<file path="src/rtl/cpu_pkg.sv">
// Shared types and constants for the CPU result path: TX FSM states, flag bit positions, payload width.
// Pure declarations; no latency, no flow control.
package cpu_pkg;

  typedef enum logic [2:0] {
    IDLE,
    START,
    DATA,
    PARITY,
    STOP
  } tx_state_t;

  localparam int FLAG_C = 0;
  localparam int FLAG_Z = 1;
  localparam int FLAG_V = 2;
  localparam int FLAG_N = 3;

  localparam int TX_PAYLOAD_BITS = 12;

  function automatic logic even_parity(input logic [TX_PAYLOAD_BITS-1:0] v);
    return ^v;
  endfunction

endpackage

</file>
<file path="src/rtl/cpu_baud_tick.sv">
// Bit-time generator: tick_o pulses on the last cycle of every CLKS_PER_BIT-cycle bit.
// Restarts from zero the cycle after en_i drops; no backpressure.
module cpu_baud_tick #(
  parameter int CLKS_PER_BIT = 4
) (
  input  logic clk_i,
  input  logic rst_ni,
  input  logic en_i,
  output logic tick_o
);

  localparam int CW = (CLKS_PER_BIT > 1) ? $clog2(CLKS_PER_BIT) : 1;
  localparam logic [CW-1:0] LAST = CW'(CLKS_PER_BIT - 1);

  logic [CW-1:0] cnt_q, cnt_d;

  always_comb begin
    cnt_d = cnt_q;
    if (!en_i || cnt_q == LAST) begin
      cnt_d = '0;
    end else begin
      cnt_d = cnt_q + CW'(1);
    end
  end

  always_ff @(posedge clk_i or negedge rst_ni) begin
    if (!rst_ni) begin
      cnt_q <= '0;
    end else begin
      cnt_q <= cnt_d;
    end
  end

  assign tick_o = en_i && (cnt_q == LAST);

endmodule

</file>
<file path="src/rtl/cpu_result_tx.sv">
// Serialises a captured {flags,result} word as a UART-style frame; start bit appears 1 cycle after capture.
// Captures arriving mid-frame are dropped and flagged on the sticky overrun_o.
module cpu_result_tx
  import cpu_pkg::*;
#(
  parameter int CLKS_PER_BIT = 4,
  parameter bit PARITY_EN    = 1'b1
) (
  input  logic       clk_i,
  input  logic       rst_ni,
  input  logic [7:0] data_i,
  input  logic [3:0] flags_i,
  input  logic       capture_i,
  input  logic       clr_overrun_i,
  output logic       tx_o,
  output logic       busy_o,
  output logic       done_o,
  output logic       overrun_o
);

  localparam logic [3:0] LAST_IDX = 4'(TX_PAYLOAD_BITS - 1);

  tx_state_t                   state_q, state_d;
  logic [TX_PAYLOAD_BITS-1:0]  shift_q, shift_d;
  logic [3:0]                  idx_q, idx_d;
  logic                        par_q, par_d;
  logic                        tx_q, tx_d;
  logic                        busy_q, busy_d;
  logic                        done_q, done_d;
  logic                        ovr_q, ovr_d;
  logic                        baud_en;
  logic                        tick;

  assign baud_en = (state_q != IDLE);

  cpu_baud_tick #(
    .CLKS_PER_BIT(CLKS_PER_BIT)
  ) u_baud_tick (
    .clk_i (clk_i),
    .rst_ni(rst_ni),
    .en_i  (baud_en),
    .tick_o(tick)
  );

  always_comb begin
    state_d = state_q;
    shift_d = shift_q;
    idx_d   = idx_q;
    par_d   = par_q;
    tx_d    = tx_q;
    busy_d  = busy_q;
    done_d  = 1'b0;
    ovr_d   = ovr_q;

    // A dropped capture outranks a clear in the same cycle.
    if (capture_i && state_q != IDLE) begin
      ovr_d = 1'b1;
    end else if (clr_overrun_i) begin
      ovr_d = 1'b0;
    end

    // tx_d always reflects the bit of the state being entered, keeping tx_o registered.
    unique case (state_q)
      IDLE: begin
        if (capture_i) begin
          shift_d = {flags_i, data_i};
          par_d   = even_parity({flags_i, data_i});
          idx_d   = '0;
          state_d = START;
          tx_d    = 1'b0;
          busy_d  = 1'b1;
        end
      end
      START: begin
        if (tick) begin
          state_d = DATA;
          tx_d    = shift_q[0];
        end
      end
      DATA: begin
        if (tick) begin
          if (idx_q == LAST_IDX) begin
            if (PARITY_EN) begin
              state_d = PARITY;
              tx_d    = par_q;
            end else begin
              state_d = STOP;
              tx_d    = 1'b1;
            end
          end else begin
            shift_d = {1'b0, shift_q[TX_PAYLOAD_BITS-1:1]};
            idx_d   = idx_q + 4'd1;
            tx_d    = shift_q[1];
          end
        end
      end
      PARITY: begin
        if (tick) begin
          state_d = STOP;
          tx_d    = 1'b1;
        end
      end
      STOP: begin
        if (tick) begin
          state_d = IDLE;
          tx_d    = 1'b1;
          busy_d  = 1'b0;
          done_d  = 1'b1;
        end
      end
      default: begin
        state_d = IDLE;
        tx_d    = 1'b1;
        busy_d  = 1'b0;
      end
    endcase
  end

  always_ff @(posedge clk_i or negedge rst_ni) begin
    if (!rst_ni) begin
      state_q <= IDLE;
      shift_q <= '0;
      idx_q   <= '0;
      par_q   <= 1'b0;
      tx_q    <= 1'b1;
      busy_q  <= 1'b0;
      done_q  <= 1'b0;
      ovr_q   <= 1'b0;
    end else begin
      state_q <= state_d;
      shift_q <= shift_d;
      idx_q   <= idx_d;
      par_q   <= par_d;
      tx_q    <= tx_d;
      busy_q  <= busy_d;
      done_q  <= done_d;
      ovr_q   <= ovr_d;
    end
  end

  assign tx_o      = tx_q;
  assign busy_o    = busy_q;
  assign done_o    = done_q;
  assign overrun_o = ovr_q;

endmodule

</file>
<file path="config.mk">
export PLATFORM = ihp-sg13g2
export DESIGN_NAME = cpu_result_tx
export DESIGN_NICKNAME = d
export VERILOG_FILES = /design/src/rtl/cpu_pkg.sv /design/src/rtl/cpu_baud_tick.sv /design/src/rtl/cpu_result_tx.sv
export SDC_FILE = /design/constraint.sdc
export NUM_CORES = 1
export LEC_CHECK = 0
export ABC_AREA = 1
export BUFFER_PORTS_ARGS = -buffer_cell sg13g2_buf_2
export CAP_MARGIN = 30
export CORE_MARGIN = 22
export CORE_UTILIZATION = 40
export DETAILED_ROUTE_END_ITERATION = 12
export GPL_TIMING_DRIVEN = 0
export PLACE_DENSITY = 0.71
export RECOVER_POWER = 50
export SETUP_SLACK_MARGIN = 0.15
export SYNTH_ARGS = -nofsm -noshare
export SYNTH_HDL_FRONTEND = slang
export SYNTH_HIERARCHICAL = 1
export SYNTH_SLANG_ARGS = --single-unit
</file>
<file path="constraint.sdc">
create_clock -name clk_i -period 1.5 [get_ports clk_i]
set_input_delay 0.225 -clock clk_i [delete_from_list [all_inputs] [get_ports clk_i]]
set_output_delay 0.225 -clock clk_i [all_outputs]
set_load 0.03 [all_outputs]
</file>
<file path="ihp-sg13g2_excerpts/config.mk">
# Excerpt of ihp-sg13g2/config.mk
# The design's config.mk overrides what is set with ?=.
export DONT_USE_CELLS += \
sg13g2_lgcp_1 \
sg13g2_sighold \
sg13g2_slgcp_1 \
sg13g2_dfrbp_2
export IO_PLACER_V ?= Metal2
export IO_PLACER_H ?= Metal3
export MIN_ROUTING_LAYER    ?= Metal2
export MAX_ROUTING_LAYER    ?= Metal5
</file>
<file path="ihp-sg13g2_excerpts/tech.lef">
# Excerpt of ihp-sg13g2/lef/sg13g2_tech.lef
LAYER Metal1
  TYPE ROUTING ;
  DIRECTION HORIZONTAL ;
  PITCH 0.42 ;
  WIDTH 0.16 ;
END Metal1
LAYER Metal2
  TYPE ROUTING ;
  DIRECTION VERTICAL ;
  PITCH 0.48 ;
  WIDTH 0.20 ;
END Metal2
LAYER Metal3
  TYPE ROUTING ;
  DIRECTION HORIZONTAL ;
  PITCH 0.42 ;
  WIDTH 0.20 ;
END Metal3
LAYER Metal4
  TYPE ROUTING ;
  DIRECTION VERTICAL ;
  PITCH 0.48 ;
  WIDTH 0.20 ;
END Metal4
LAYER Metal5
  TYPE ROUTING ;
  DIRECTION HORIZONTAL ;
  PITCH 0.42 ;
  WIDTH 0.20 ;
END Metal5
# Excerpt of ihp-sg13g2/lef/sg13g2_stdcell.lef
SITE CoreSite
  CLASS CORE ;
  SIZE 0.48 BY 3.78 ;
END CoreSite
</file>
<file path="ihp-sg13g2_excerpts/setRC.tcl">
# Excerpt of ihp-sg13g2/setRC.tcl
# kohm/um and pF/um, for estimates until the routed wires are extracted.
set_layer_rc -layer Metal2 -resistance 2.53519E-03 -capacitance 1.69121E-04
set_layer_rc -layer Metal3 -resistance 1.54329E-03 -capacitance 1.82832E-04
set_layer_rc -layer Metal4 -resistance 6.31424E-04 -capacitance 1.66454E-04
set_layer_rc -layer Metal5 -resistance 6.84051E-04 -capacitance 8.57431E-05
set_wire_rc -signal -resistance 2.07259E-03 -capacitance 1.73072E-04
set_wire_rc -clock -resistance 2.48603E-03 -capacitance 1.44812E-04
</file>
<file path="ihp-sg13g2_excerpts/cells.lib">
/* Parts of the Liberty data used for synthesis and timing (excerpt, values as in the source).
   Cells: for some kinds of gate, the type with the most instances after synthesis of the first run.
   Some cells of the worst setup path after synthesis of the first run are included. Delay tables
   are given for some arcs of that path. The other tables are samples, cut to their first index
   points. Everything else is left out. */
/* ihp-sg13g2/lib/sg13g2_stdcell_typ_1p20V_25C.lib */
library (sg13g2_stdcell_typ_1p20V_25C) {
  delay_model : table_lookup;
  capacitive_load_unit (1,pf);
  leakage_power_unit : "1pW";
  time_unit : "1ns";
  voltage_unit : "1V";
  nom_temperature : 25;
  nom_voltage : 1.2;
  operating_conditions (sg13g2_stdcell_typ_1p20V_25C) {
    process : 1;
    temperature : 25;
    voltage : 1.2;
  }
  lu_table_template (TIMING_DELAY_7x7ds1) {
    variable_1 : input_net_transition;
    variable_2 : total_output_net_capacitance;
  }
  power_lut_template (passive_POWER_7x1ds1) {
    variable_1 : input_transition_time;
  }
  cell (sg13g2_dfrbpq_1) {
    area : 48.9888;
    cell_leakage_power : 510.516;
    pin (Q) {
      direction : "output";
      function : "IQ";
      timing () {
        related_pin : "CLK";
        timing_sense : non_unate;
        timing_type : rising_edge;
        cell_rise (TIMING_DELAY_7x7ds1) {
          index_1 ("0.0186, 0.0966, 0.174, 0.3294, 0.6408, 1.263, 2.5074");
          index_2 ("0.001, 0.0234, 0.039, 0.0648, 0.108, 0.18, 0.3");
          values ( \
            "0.156312, 0.221556, 0.264872, 0.336742, 0.456284, 0.655461, 0.98727", \
            "0.193883, 0.259702, 0.303134, 0.374646, 0.494267, 0.693571, 1.02603", \
            "0.219552, 0.28525, 0.328671, 0.400172, 0.519756, 0.718981, 1.05283", \
            "0.258003, 0.323679, 0.367198, 0.438686, 0.558207, 0.75734, 1.0894", \
            "0.313349, 0.378983, 0.422406, 0.494019, 0.613563, 0.812697, 1.14462", \
            "0.389671, 0.455303, 0.498808, 0.570266, 0.689911, 0.889149, 1.22102", \
            "0.492522, 0.55849, 0.601935, 0.673454, 0.793027, 0.992345, 1.32417" \
          );
        }
      }
    }
    pin (CLK) {
      direction : "input";
      capacitance : 0.00276968;
      internal_power () {
        rise_power (passive_POWER_7x1ds1) {
          index_1 ("0.0186, 0.0966, 0.174");
          values ( \
            "0.0110468, 0.0106605, 0.0106869" \
          );
        }
      }
    }
    pin (D) {
      direction : "input";
      capacitance : 0.00141962;
    }
    pin (RESET_B) {
      direction : "input";
      capacitance : 0.00508666;
    }
    ff (IQ,IQN) {
      clear : "RESET_B'";
      clocked_on : "CLK";
      next_state : "D";
    }
  }
  cell (sg13g2_inv_1) {
    area : 5.4432;
    cell_leakage_power : 63.0032;
    pin (Y) {
      direction : "output";
      function : "!(A)";
      timing () {
        related_pin : "A";
        timing_sense : negative_unate;
        timing_type : combinational;
        cell_fall (TIMING_DELAY_7x7ds1) {
          index_1 ("0.0186, 0.0966, 0.174, 0.3294, 0.6408, 1.263, 2.5074");
          index_2 ("0.001, 0.0234, 0.039, 0.0648, 0.108, 0.18, 0.3");
          values ( \
            "0.0198838, 0.0721482, 0.106608, 0.163526, 0.258838, 0.417664, 0.68239", \
            "0.0396842, 0.11785, 0.155482, 0.21366, 0.309006, 0.467732, 0.732414", \
            "0.0504068, 0.151895, 0.196172, 0.259858, 0.357974, 0.517016, 0.781368", \
            "0.0639681, 0.20284, 0.259958, 0.33725, 0.447722, 0.613551, 0.87889", \
            "0.0825663, 0.278092, 0.355484, 0.457674, 0.59548, 0.788178, 1.07181", \
            "0.10692, 0.382434, 0.493138, 0.633677, 0.820791, 1.06594, 1.40599", \
            "0.138582, 0.518518, 0.678865, 0.883179, 1.1421, 1.4823, 1.92415" \
          );
        }
      }
    }
    pin (A) {
      direction : "input";
      capacitance : 0.00286745;
    }
  }
  cell (sg13g2_nand2_1) {
    area : 7.2576;
    cell_leakage_power : 81.2456;
    pin (Y) {
      direction : "output";
      function : "!(A*B)";
      timing () {
        related_pin : "A";
        timing_sense : negative_unate;
        timing_type : combinational;
        cell_rise (TIMING_DELAY_7x7ds1) {
          index_1 ("0.0186, 0.0966, 0.174, 0.3294, 0.6408, 1.263, 2.5074");
          index_2 ("0.001, 0.0234, 0.039, 0.0648, 0.108, 0.18, 0.3");
          values ( \
            "0.022718, 0.0868603, 0.130096, 0.20142, 0.320847, 0.520133, 0.85146", \
            "0.0437056, 0.129513, 0.174291, 0.246105, 0.365471, 0.565524, 0.89649", \
            "0.0541793, 0.163308, 0.213434, 0.287968, 0.407899, 0.606988, 0.938816", \
            "0.0673349, 0.215685, 0.278617, 0.36541, 0.493274, 0.695091, 1.0268", \
            "0.0822709, 0.29173, 0.37664, 0.49014, 0.644312, 0.865312, 1.20561", \
            "0.0964593, 0.388683, 0.511224, 0.665425, 0.871485, 1.1448, 1.53076", \
            "0.10454, 0.507495, 0.681373, 0.905076, 1.19194, 1.56387, 2.05647" \
          );
        }
      }
    }
    pin (A) {
      direction : "input";
      capacitance : 0.00288593;
    }
    pin (B) {
      direction : "input";
      capacitance : 0.00297812;
    }
  }
  cell (sg13g2_o21ai_1) {
    area : 9.072;
    cell_leakage_power : 126.64;
    pin (Y) {
      direction : "output";
      function : "!((A1+A2)*B1)";
    }
    pin (A1) {
      direction : "input";
      capacitance : 0.00337155;
    }
    pin (A2) {
      direction : "input";
      capacitance : 0.0033406;
    }
    pin (B1) {
      direction : "input";
      capacitance : 0.00320963;
    }
  }
}
</file>
# Use of the excerpt's cells after synthesis of the first run
# synth_cell_usage
cell,count,total_area_um2
dfrbpq_1,26,1273.7
nand2_1,26,188.7
inv_1,21,114.3
o21ai_1,17,154.2
other types (20),72,772.6
all cells,162,2503.5

# Slew, load and delay along the worst setup path after synthesis of the first run
# No wires, ideal clock.
# synth_launch
path_type,flip-flop to flip-flop
launch_clk_at_ns,0.0000
# synth_path_arcs
cell,arc,edges,input_transition_ns,load_cap_pF,arc_delay_ns
dfrbpq_1,CLK -> Q,rise -> rise,0.0000,0.0209,0.2053
nor2_2,A -> Y,rise -> fall,0.0936,0.0113,0.0674
nand2_1,A -> Y,fall -> rise,0.0430,0.0206,0.0914
inv_1,A -> Y,rise -> fall,0.1004,0.0059,0.0576
nor2_1,A -> Y,fall -> rise,0.0397,0.0064,0.0803
inv_1,A -> Y,rise -> fall,0.0749,0.0118,0.0682
a21oi_2,A1 -> Y,fall -> rise,0.0518,0.0117,0.0858
inv_2,A -> Y,rise -> fall,0.0770,0.0137,0.0510
nor2_2,B -> Y,fall -> rise,0.0367,0.0149,0.0800
buf_8,A -> X,rise -> rise,0.0809,0.0332,0.0988
a22oi_1,B2 -> Y,rise -> fall,0.0326,0.0031,0.0483
o21ai_1,B1 -> Y,fall -> rise,0.0525,0.0014,0.0381
# synth_capture
arrival_ns,0.9722
required_ns,1.3732
path_slack_ns,0.4009

==> results by group, run 1 <==
Placement
  • RePlAce Congestion: 0.5087
  • IO buf count: 19
  • Hpwl dp: 3286 um
  • Placed cell area: 0.002734 mm2

Worst setup path
  • Critical Path Source Type: flop
  • Critical Setup Path Class: flop to flop
  • FF-to-FF setup slack: 0.21 ns
  • CP endpoint kind: flop
  • CP arrival: roughly 1.4 ns
  • CP Data Required Time: ~1.6 ns
  • Reg2reg end: shift_q[5]
  • FF-to-FF Start: state_q[2]
  • Worst R2R Path Depth: 12
  • Critical path fanouts, max: 8

Power
  • Worst vdd ir: ~3.8 mV
  • Pwr per Cell Area: approximately 930 mW/mm2
  • Total power: 2.671 mW
  • Clock share of power: 0.105
  • Switching Power: 813.6 uW
  • Comb pwr share: 0.352
  • Static Leak: 200.6 nW
  • Reg power frac: 0.543
  • P_int: 1.857 mW
  • Sw Share: 0.3046

Floorplanning
  • Initial Util: 0.4207
  • I/O Pins: 20
  • Die area: 0.01516 mm2
  • Horiz. Die Dim: 123.1 um
  • Die Y: 123.1 um
  • Placeable Area: approximately 0.0060 mm2
  • FP Rows: 20
  • TAP cells: 0

Worst hold path
  • Hold Crit Endpoint: overrun_o
  • Hold WC Path Type: input pin to flop
  • Hold_sp: clr_overrun_i
  • Cells on Worst Hold Path: 2

Synthesis
  • Synth top area cells: dfrbpq_1, nand2_1, o21ai_1, xnor2_1, inv_1
  • Post-Synthesis Cells: 162
  • Sequential fraction of the synthesis area: 0.5088
  • Syn avg cell area: between 15 and 20 um2
  • Post-synth design cell area: 0.002504 mm2
  • Syn_nets: 178
  • YS warnings: 4
  • Post-synth top cells: dfrbpq_1, nand2_1, inv_1
  • Synth top area share: 0.5088
  • Netlist cell types: 24
  • Cell taking the most area after synthesis: dfrbpq_1
  • Synth Flop Type: dfrbpq_1
  • #FFs+latches synth: 26

GRT
  • Total grt overflow: 0
  • Tot GR Track Use: 0.04042
  • Vias in the first global route: 1157
  • Initial antenna violation count: 0
  • First-pass GRT wire length: 6919 um
  • Largest net degree at the start of global routing: 9

Timing
  • FMAX: 777.5 MHz
  • Slew @ Worst Pin: about 0.24 ns
  • Crit share post-route: 0.8575
  • Max-slew violations: 0
  • Period minus WS final: roughly 1.3 ns
  • Fin. Hold Viols: 0
  • Setup violators final: 0
  • RSZ-0062 raised after global routing: false
  • Clock Skews: 0.004870 ns
  • Pins over their fanout limit: 0
  • Hold slack final: 0.1719 ns
  • Rel. slew slack: 0.9043
  • TNS Setup: 0 ns

Route
  • Initial DRC count: 59
  • Antenna Violating Nets Remaining: 0
  • # DRC: 0
  • First-pass DRT Iterations: 4
  • DR WL/cell: between 20 and 25 um
  • Via count: 1117
  • Total wire length: 4231 um
  • Via density: 5.530

CTS
  • Clock Path Buffers: 2
  • CTS Sinks: 26
  • Clk root buf: buf_4
  • CTS buffer count: 5
  • CTS tree: built
  • Hold buffer count at CTS: 0
  • H-tree levels: 2
  • Clk Latency, worst-skew pair: 0.20 ns
  • Reg clk slew, reported paths: about 0.050 ns

Finish
  • Area of the multi-input gates: 0.001036 mm2
  • NumNets Final: about 220
  • Fill count: 376
  • Fin area: 0.002883 mm2
  • Area growth, synth to finish: 15.14%
  • Reg area: between 0.001 and 0.0015 mm2
  • Fraction of layout cells with a size suffix above 1: 0.2574
  • # diodes: 0

Status
  • Outcome: finished clean

Run
  • Max_cap viols: 0
registers in the layout, summed over array words and instances, names as in the netlist:
register	cells
done_o	1
par_q	1
u_baud_tick/cnt_q	2
overrun_o	1
tx_o	1
busy_o	1
shift_q	12
state_q	3
idx_q	4
power by group through the flow:
stage	sequential, mW	combinational, mW	clock (mW)
finish	1.45	0.940	0.280
detailed placement	1.46	0.880	0
floorplan	1.45	0.655	0
global placement	1.45	0.847	0
global route	1.47	1.06	0.318
CTS	1.45	0.901	0.293
kinds of logic after synthesis:
kind of cell	share of synthesized area
simple gates	0.2015
compound gates	0.1354
buf+inv	0.07900
flops	0.5088
xor+xnor	0.07537
worst max-delay path by stage:
stage	cells after the start	start	to	slack, ns
6_report	12	state_q[2]	shift_q[5]	0.21
3_5_place_dp	11	state_q[2]	shift_q[0]	0.01
3_3_place_gp	10	state_q[1]	shift_q[8]	0.20
4_1_cts	12	state_q[0]	shift_q[8]	0.15
2_1_floorplan	11	state_q[2]	shift_q[1]	0.40
5_1_grt	12	state_q[2]	shift_q[8]	0.1
per-layer routing:
layer,up-vias,GRT usage,wire [um]
Metal5,-,0,0
Metal4,0,0,77
Metal3,7,0.06525,1883
Metal2,490,0.1007,2270
Metal1,620,-,-
per-stage QoR:
step | setup WS (ns) | utilization | cells
finish | 0.2137 | 0.4845 | 202
global route | 0.09704 | 0.4845 | 202
CTS | 0.1507 | 0.4753 | 196
detailed placement | 0.01111 | 0.4595 | 189
global placement | 0.1974 | 0.4497 | 181
floorplan | 0.4009 | - | 162
repair_timing:
| action | CTS | global route |
|---|---|---|
| setup buffers | 0 | 6 |
| resized for setup | 5 | 5 |
| pin swaps | 0 | 2 |
| setup endpoints to repair | 10 | 11 |
cell type report:
cell class                      instances  area share
Multi-Input combinational cell        107      0.3593
Clock buffer                            5     0.02517
Timing Repair Buffer                   33     0.09817
Buffer                                  3     0.01636
Clock inverter                          2    0.003776
Sequential cell                        26      0.4437
Inverter                               26     0.05349
placed cells by master (no fill, tap or decap), types with 5 or more instances in the layout:
| cell | n |
|---|---|
| xnor2_1 | 10 |
| buf_2 | 21 |
| a21oi_1 | 5 |
| a22oi_1 | 9 |
| nand2_1 | 26 |
| inv_1 | 21 |
| buf_4 | 7 |
| inv_2 | 7 |
| o21ai_1 | 17 |
| nor2_2 | 5 |
| buf_1 | 12 |
| nand3_1 | 7 |
| dfrbpq_1 | 23 |
| nor2_1 | 11 |
critical path, stage by stage, from the launching register on:
cell,delay [ns]
dfrbpq_2,0.22
nor2_2,0.06
nand2_1,0.11
inv_1,0.08
nor2_2,0.08
inv_2,0.05
a21oi_2,0.09
inv_2,0.06
nor2_2,0.10
buf_8,0.10
buf_4,0.10
a22oi_1,0.06
o21ai_1,0.05
Note: power is estimated with default switching activity, not from simulation.
==> inputs of run 2 (changes only) <==
SKIP_CTS_REPAIR_TIMING = 1   (was not set)
SYNTH_HIERARCHICAL = not set   (was 1)
==> run 2 against run 1 <==
Against the previous run:
- first-iteration DRC count rose by 25%
- wire length rose by 2.7%
- critical path type unchanged
- sequential share of layout area fell by 1.8 points
- total power rose by 12%
- combinational power rose by 29%
- highest routed layer unchanged
- global-route usage fell by 0.12 points
- maximum frequency rose by 2.3%
- sequential power rose by 3%
- non-clock buffer count rose by 3
- register-to-register slack improved by 0.03 ns
==> results by group, run 2 <==
Finish
  • NumNets Final: 232 (was 218)
  • Fraction of layout cells with a size suffix above 1: 0.1944 (was 0.2574)
  • Registers with the most flip-flops: shift_q x12, idx_q x4, state_q x3 (unchanged)
  • Most flop-heavy register: shift_q (unchanged)
  • Fin area: 0.003001 mm2 (was 0.002883 mm2)
  • Number of flip-flops in the largest register: 12 (unchanged)
  • Commonest non-fill, non-tap cell in the layout: nand2_1 (unchanged)
  • Area growth, synth to finish: 16.32% (was 15.14%)
  • # diodes: 0 (unchanged)
  • Number of non-filler instances in the completed layout: 216 (was 202)
  • Final Util: 0.4716 (was 0.4845)
  • Most frequent cells in the layout: nand2_1, o21ai_1, dfrbpq_1, inv_1, buf_2 (was nand2_1, dfrbpq_1, inv_1, buf_2, o21ai_1)

Synthesis
  • Cell with the most instances after synthesis: nand2_1
  • Cell taking the most area after synthesis: dfrbpq_1 (unchanged)
  • Post-Synthesis Cells: 175 (was 162)
  • Post-synth design cell area: 0.002580 mm2 (was 0.002504 mm2)
  • Synth Flop Type: dfrbpq_1 (unchanged)
  • Post-synth top cells: nand2_1, o21ai_1, dfrbpq_1 (was dfrbpq_1, nand2_1, inv_1)
  • Syn_nets: 191 (was 178)
  • Sequential fraction of the synthesis area: 0.4937 (was 0.5088)
  • YS warnings: 1 (was 4)
  • Synth top area share: 0.4937 (was 0.5088)
  • Netlist cell types: 19 (was 24)
  • #FFs+latches synth: 26 (unchanged)
  • Synth top area cells: dfrbpq_1, o21ai_1, nand2_1, a21oi_1, nor2_1 (was dfrbpq_1, nand2_1, o21ai_1, xnor2_1, inv_1)
  • Syn avg cell area: 14.74 um2 (was 15.46 um2)

Floorplanning
  • Die area: 0.01545 mm2 (was 0.01516 mm2)
  • Die Y: 124.3 um (was 123.1 um)
  • FP Rows: 21 (was 20)
  • Placeable Area: 0.006363 mm2 (was 0.005951 mm2)
  • TAP cells: 0 (unchanged)
  • Initial Util: 0.4055 (was 0.4207)
  • Horiz. Die Dim: 124.3 um (was 123.1 um)
  • I/O Pins: 20 (unchanged)

Worst setup path
  • Critical Path Source Type: flop (unchanged)
  • CP endpoint kind: flop (unchanged)
  • Peak per-stage delay on the critical path: 0.21 ns (was 0.22 ns)
  • Family with the most delay on the worst path: buffers and inverters (unchanged)
  • WP buf/inv: 6 (was 5)
  • CP Data Required Time: 1.56 ns (was 1.57 ns)
  • CP max stage cell: dfrbpq_2 (unchanged)
  • FF-to-FF setup slack: 0.24 ns (was 0.21 ns)
  • Critical Setup Path Class: flop to flop (unchanged)
  • CP arrival: 1.32 ns (was 1.36 ns)
  • Most used cell, CP: buf_4 (was nor2_2)
  • Critical path fanouts, max: 8 (unchanged)
  • Crit path cell chain: nor2_2 -> nand2_2 -> buf_4 -> inv_2 -> a22oi_1 -> nand2_2 -> buf_4 -> buf_8 -> buf_8 -> buf_4 -> nand2_1 -> o21ai_1 (was nor2_2 -> nand2_1 -> inv_1 -> nor2_2 -> inv_2 -> a21oi_2 -> inv_2 -> nor2_2 -> buf_8 -> buf_4 -> a22oi_1 -> o21ai_1)

Status
  • Outcome: finished clean (unchanged)

Timing
  • Fin. Hold Viols: 0 (unchanged)
  • Pins over their fanout limit: 0 (unchanged)
  • Final worst setup slack: 0.2426 ns (was 0.2137 ns)
  • Period minus WS final: 1.257 ns (was 1.286 ns)
  • Max-slew violations: 0 (unchanged)
  • FMAX: 795.3 MHz (was 777.5 MHz)
  • Slew @ Worst Pin: 0.2369 ns (was 0.2399 ns)
  • Clock Skews: 0.001173 ns (was 0.004870 ns)
  • Crit share post-route: 0.8383 (was 0.8575)
  • Rel. slew slack: 0.9055 (was 0.9043)
  • Hold slack final: 0.2137 ns (was 0.1719 ns)
  • Setup violators final: 0 (unchanged)
  • RSZ-0062 raised after global routing: false (unchanged)

Route
  • Top Metal Used: Metal4 (unchanged)
  • Total wire length: 4344 um (was 4231 um)
  • Metal3 routed WL: 2010 um (was 1883 um)
  • DR WL/cell: 20.11 um (was 20.95 um)
  • Wl on Metal2: 2281 um (was 2270 um)
  • Via density: 5.551 (was 5.530)
  • Antenna Violating Nets Remaining: 0 (unchanged)
  • First-pass DRT Iterations: 4 (unchanged)
  • # DRC: 0 (unchanged)
  • Initial DRC count: 74 (was 59)
  • WL Metal4: 51 um (was 77 um)
  • Via count: 1199 (was 1117)

GRT
  • First-pass GRT wire length: 6789 um (was 6919 um)
  • Tot GR Track Use: 0.03925 (was 0.04042)
  • Vias in the first global route: 1200 (was 1157)
  • Largest net degree at the start of global routing: 9 (unchanged)
  • Total grt overflow: 0 (unchanged)
  • Initial antenna violation count: 0 (unchanged)

Placement
  • Placed cell area: 0.002832 mm2 (was 0.002734 mm2)
  • Inst Count DP: 205 (was 189)
  • IO buf count: 19 (unchanged)
  • Pre-CTS setup slack: -0.1390 ns (was 0.01111 ns)
  • RePlAce Congestion: 0.4988 (was 0.5087)
  • Hpwl dp: 3394 um (was 3286 um)

CTS
  • CTS tree: built (unchanged)
  • Clk root buf: buf_4 (unchanged)
  • H-tree levels: 2 (unchanged)
  • Clk Latency, worst-skew pair: 0.19 ns (was 0.20 ns)
  • Clock Path Buffers: 2 (unchanged)
  • CTS Sinks: 26 (unchanged)
  • CTS buffer count: 5 (unchanged)
  • Reg clk slew, reported paths: 0.05 ns (about the same)

Power
  • Worst vdd ir: 9.474 mV (was 3.805 mV)
  • Static Leak: 225.9 nW (was 200.6 nW)
  • Pwr per Cell Area: 993.4 mW/mm2 (was 926.5 mW/mm2)

Run
  • Max_cap viols: 0 (unchanged)

Worst hold path
  • Hold WC Path Type: input pin to flop (unchanged)
## run 2: cell count changes after synthesis, sizes merged, moves of 3 or more
cell and change:
a21oi +6, a22oi -8, inv -7, nand2 +4, nand2b +11, o21ai +10, xnor2 -3
## run 2: kinds of logic after synthesis
family | Yosys count | synth area share
AND/OR/NAND/NOR | 72 | 0.2229
AO/OA/AOI/OAI | 41 | 0.1449
flip-flops | 26 | 0.4937
buffers and inverters | 24 | 0.07103
XOR/XNOR | 12 | 0.06751
## run 2: path summary, 6_finish.rpt
path / start / to / cells past startpoint
setup / recovery: state_q[0] / shift_q[6] / 12
hold / removal: clr_overrun_i / overrun_o / 3
setup reg to reg: state_q[0] / shift_q[6] / 12
hold reg to reg: u_baud_tick.cnt_q[0] / u_baud_tick.cnt_q[0] / 1
max in group asynchronous: rst_ni / idx_q[2] / 3
min in group asynchronous: rst_ni / state_q[0] / 3
## run 2: metrics by stage
step	TNS, ns	total power [mW]
finish	0	2.981
global route	0	3.178
CTS	-1.472	2.874
detailed placement	-1.255	2.590
global placement	0	2.517
floorplan	0	2.286
## run 2: where the power goes
group,internal [mW],switching (mW),total (mW)
logic,0.531,0.676,1.21
clock network,0.127,0.148,0.275
registers,1.39,0.107,1.50
total,2.05,0.931,2.98
## run 2: worst register-to-register path, delay by kind of cell, from the launching register on
family	cells	stage delay, ns
buffers and inverters	6	0.50
AND/OR/NAND/NOR	4	0.26
flip-flops	1	0.21
AO/OA/AOI/OAI	2	0.14
## run 2: final cells by class
class | instances | area [um2]
Sequential cell | 26 | 1277
Clock inverter | 2 | 10.89
Buffer | 5 | 76.20
Timing Repair Buffer | 34 | 319.3
Inverter | 19 | 107.1
Multi-Input combinational cell | 125 | 1138
Clock buffer | 5 | 72.58
Fill cell | 382 | 3362
## run 2: routing by layer
metal	global-route usage	vias up
Metal1	-	668
Metal2	0.09594	515
Metal3	0.06482	16
Metal4	0	0
Metal5	0	-
==> inputs of run 3 (changes only) <==
clock period = 1.2 ns   (was 1.5 ns; I/O delays follow)
==> run 3 against run 2 <==
Against the previous run:
- sequential share of layout area down 2.7 points
- register-to-register slack worse by 0.23 ns
- sequential cell count unchanged
- largest cell class unchanged
- maximum frequency up 6.2%
==> results by group, run 3 (synthesis gave the netlist of run 2 again) <==
GRT
  • Largest net degree at the start of global routing: 9 (unchanged)
  • Tot GR Track Use: 0.03925 (unchanged)
  • First-pass GRT wire length: 6789 um (unchanged)
  • Initial antenna violation count: 0 (unchanged)
  • Vias in the first global route: 1200 (unchanged)
  • Busiest grt layer: Metal2 (unchanged)
  • Metal3 Use GR: 0.06482 (unchanged)
  • Total grt overflow: 0 (unchanged)
  • Global-route Metal2 utilization: 0.09594 (unchanged)
  • Grt Metal4 use: 0 (unchanged)

Floorplanning
  • Die area: 0.01545 mm2 (unchanged)
  • Initial Util: 0.4055 (unchanged)
  • I/O Pins: 20 (unchanged)
  • TAP cells: 0 (unchanged)
  • Placeable Area: 0.006363 mm2 (unchanged)
  • Die Y: 124.3 um (unchanged)
  • Horiz. Die Dim: 124.3 um (unchanged)
  • FP Rows: 21 (unchanged)

Finish
  • Registers with the most flip-flops: shift_q x12, idx_q x4, state_q x3 (unchanged)
  • # diodes: 0 (unchanged)
  • Number of non-filler instances in the completed layout: 227 (was 216)
  • Fraction of layout cells with a size suffix above 1: 0.2247 (was 0.1944)
  • NumNets Final: 243 (was 232)
  • Number of flip-flops in the largest register: 12 (unchanged)
  • Most flop-heavy register: shift_q (unchanged)
  • Area growth, synth to finish: 24.40% (was 16.32%)
  • Most frequent cells in the layout: nand2_1, o21ai_1, dfrbpq_1, buf_2, buf_1 (was nand2_1, o21ai_1, dfrbpq_1, inv_1, buf_2)
  • Fin area: 0.003210 mm2 (was 0.003001 mm2)
  • Fill count: 371 (was 382)
  • Commonest non-fill, non-tap cell in the layout: nand2_1 (unchanged)
  • Final Util: 0.5044 (was 0.4716)

Placement
  • Inst Count DP: 205 (unchanged)
  • Placed cell area: 0.002832 mm2 (unchanged)
  • Hpwl dp: 3394 um (unchanged)
  • RePlAce Congestion: 0.4988 (unchanged)
  • IO buf count: 19 (unchanged)
  • Pre-CTS setup slack: -0.4390 ns (was -0.1390 ns)

Timing
  • Clock Skews: 0.002063 ns (was 0.001173 ns)
  • Final worst setup slack: 0.01557 ns (was 0.2426 ns)
  • Crit share post-route: 0.9870 (was 0.8383)
  • Fin. Hold Viols: 0 (unchanged)
  • Pins over their fanout limit: 0 (unchanged)
  • Slew @ Worst Pin: 0.2386 ns (was 0.2369 ns)
  • Hold slack final: 0.1694 ns (was 0.2137 ns)
  • RSZ-0062 raised after global routing: true (was false)
  • Setup violators final: 0 (unchanged)
  • Max-slew violations: 0 (unchanged)
  • FMAX: 844.3 MHz (was 795.3 MHz)
  • Rel. slew slack: 0.9048 (was 0.9055)
  • TNS Setup: 0 ns (unchanged)
  • Period minus WS final: 1.184 ns (was 1.257 ns)

CTS
  • Clk root buf: buf_4 (unchanged)
  • CTS Sinks: 26 (unchanged)
  • CTS buffer count: 5 (unchanged)
  • Clk Latency, worst-skew pair: 0.19 ns (about the same)
  • CTS tree: built (unchanged)
  • H-tree levels: 2 (unchanged)
  • Clock Path Buffers: 2 (unchanged)
  • Reg clk slew, reported paths: 0.05 ns (about the same)

Route
  • Via density: 5.537 (was 5.551)
  • Via count: 1257 (was 1199)
  • # DRC: 0 (unchanged)
  • DR WL/cell: 20.39 um (was 20.11 um)
  • First-pass DRT Iterations: 4 (unchanged)
  • Antenna Violating Nets Remaining: 0 (unchanged)
  • Total wire length: 4628 um (was 4344 um)
  • Initial DRC count: 77 (was 74)

Status
  • Outcome: finished clean (unchanged)

Worst setup path
  • Worst R2R Path Depth: 12 (unchanged)
  • FF-to-FF Start: state_q[2] (was state_q[0])
  • FF-to-FF setup slack: 0.02 ns (was 0.24 ns)
  • Reg2reg end: shift_q[6] (unchanged)
  • CP startpoint: state_q[2] (was state_q[0])
  • Critical path fanouts, max: 8 (unchanged)
  • Critical Path Source Type: flop (unchanged)
  • CP endpoint kind: flop (unchanged)
  • Critical Setup Path Class: flop to flop (unchanged)
  • Critical Path End: shift_q[6] (unchanged)
  • CP arrival: 1.25 ns (was 1.32 ns)
  • CP Data Required Time: 1.26 ns (was 1.56 ns)

Power
  • Worst vdd ir: 17.58 mV (was 9.474 mV)
  • Static Leak: 218.0 nW (was 225.9 nW)
  • Total power: 4.195 mW (was 2.981 mW)
  • Pwr per Cell Area: 1307 mW/mm2 (was 993.4 mW/mm2)

Run
  • Max_cap viols: 0 (unchanged)

Worst hold path
  • Hold WC Path Type: input pin to flop (unchanged)
-- run 3: worst max-delay path: stages (launching register included) --
cell	delay [ns]
dfrbpq_2	0.21
nor2_2	0.09
nand2_2	0.08
buf_8	0.09
inv_2	0.05
a22oi_1	0.09
nand2_2	0.07
buf_8	0.08
buf_16	0.07
buf_8	0.07
buf_8	0.08
nand2_1	0.05
o21ai_1	0.05
-- run 3: worst min path at each step --
stage	start	end	slack [ns]	cells past startpoint
2_1_floorplan	u_baud_tick.cnt_q[0]	u_baud_tick.cnt_q[0]	0.25	1
3_3_place_gp	u_baud_tick.cnt_q[0]	u_baud_tick.cnt_q[0]	0.26	1
3_5_place_dp	u_baud_tick.cnt_q[0]	u_baud_tick.cnt_q[0]	0.27	1
4_1_cts	clr_overrun_i	overrun_o	0.16	3
5_1_grt	clr_overrun_i	overrun_o	0.16	3
6_report	clr_overrun_i	overrun_o	0.17	3
-- run 3: final cells by class --
class / count / area (um2) / share of cell area
Timing Repair Buffer: 45 / 475.4 / 0.1481
Inverter: 19 / 108.9 / 0.03392
Buffer: 5 / 107.1 / 0.03335
Clock inverter: 2 / 10.89 / 0.003392
Multi-Input combinational cell: 125 / 1156 / 0.3601
Sequential cell: 26 / 1279 / 0.3985
Clock buffer: 5 / 72.58 / 0.02261
-- run 3: layer usage --
metal | routed length (um) | share of wire
Metal5 | 0 | 0
Metal4 | 81 | 0.018
Metal2 | 2419 | 0.52
Metal3 | 2127 | 0.46
-- run 3: report_power, final --
group,switching (mW),internal [mW]
Combinational,0.973,1.00
Sequential,0.133,1.74
Clock,0.183,0.159
Total,1.29,2.91
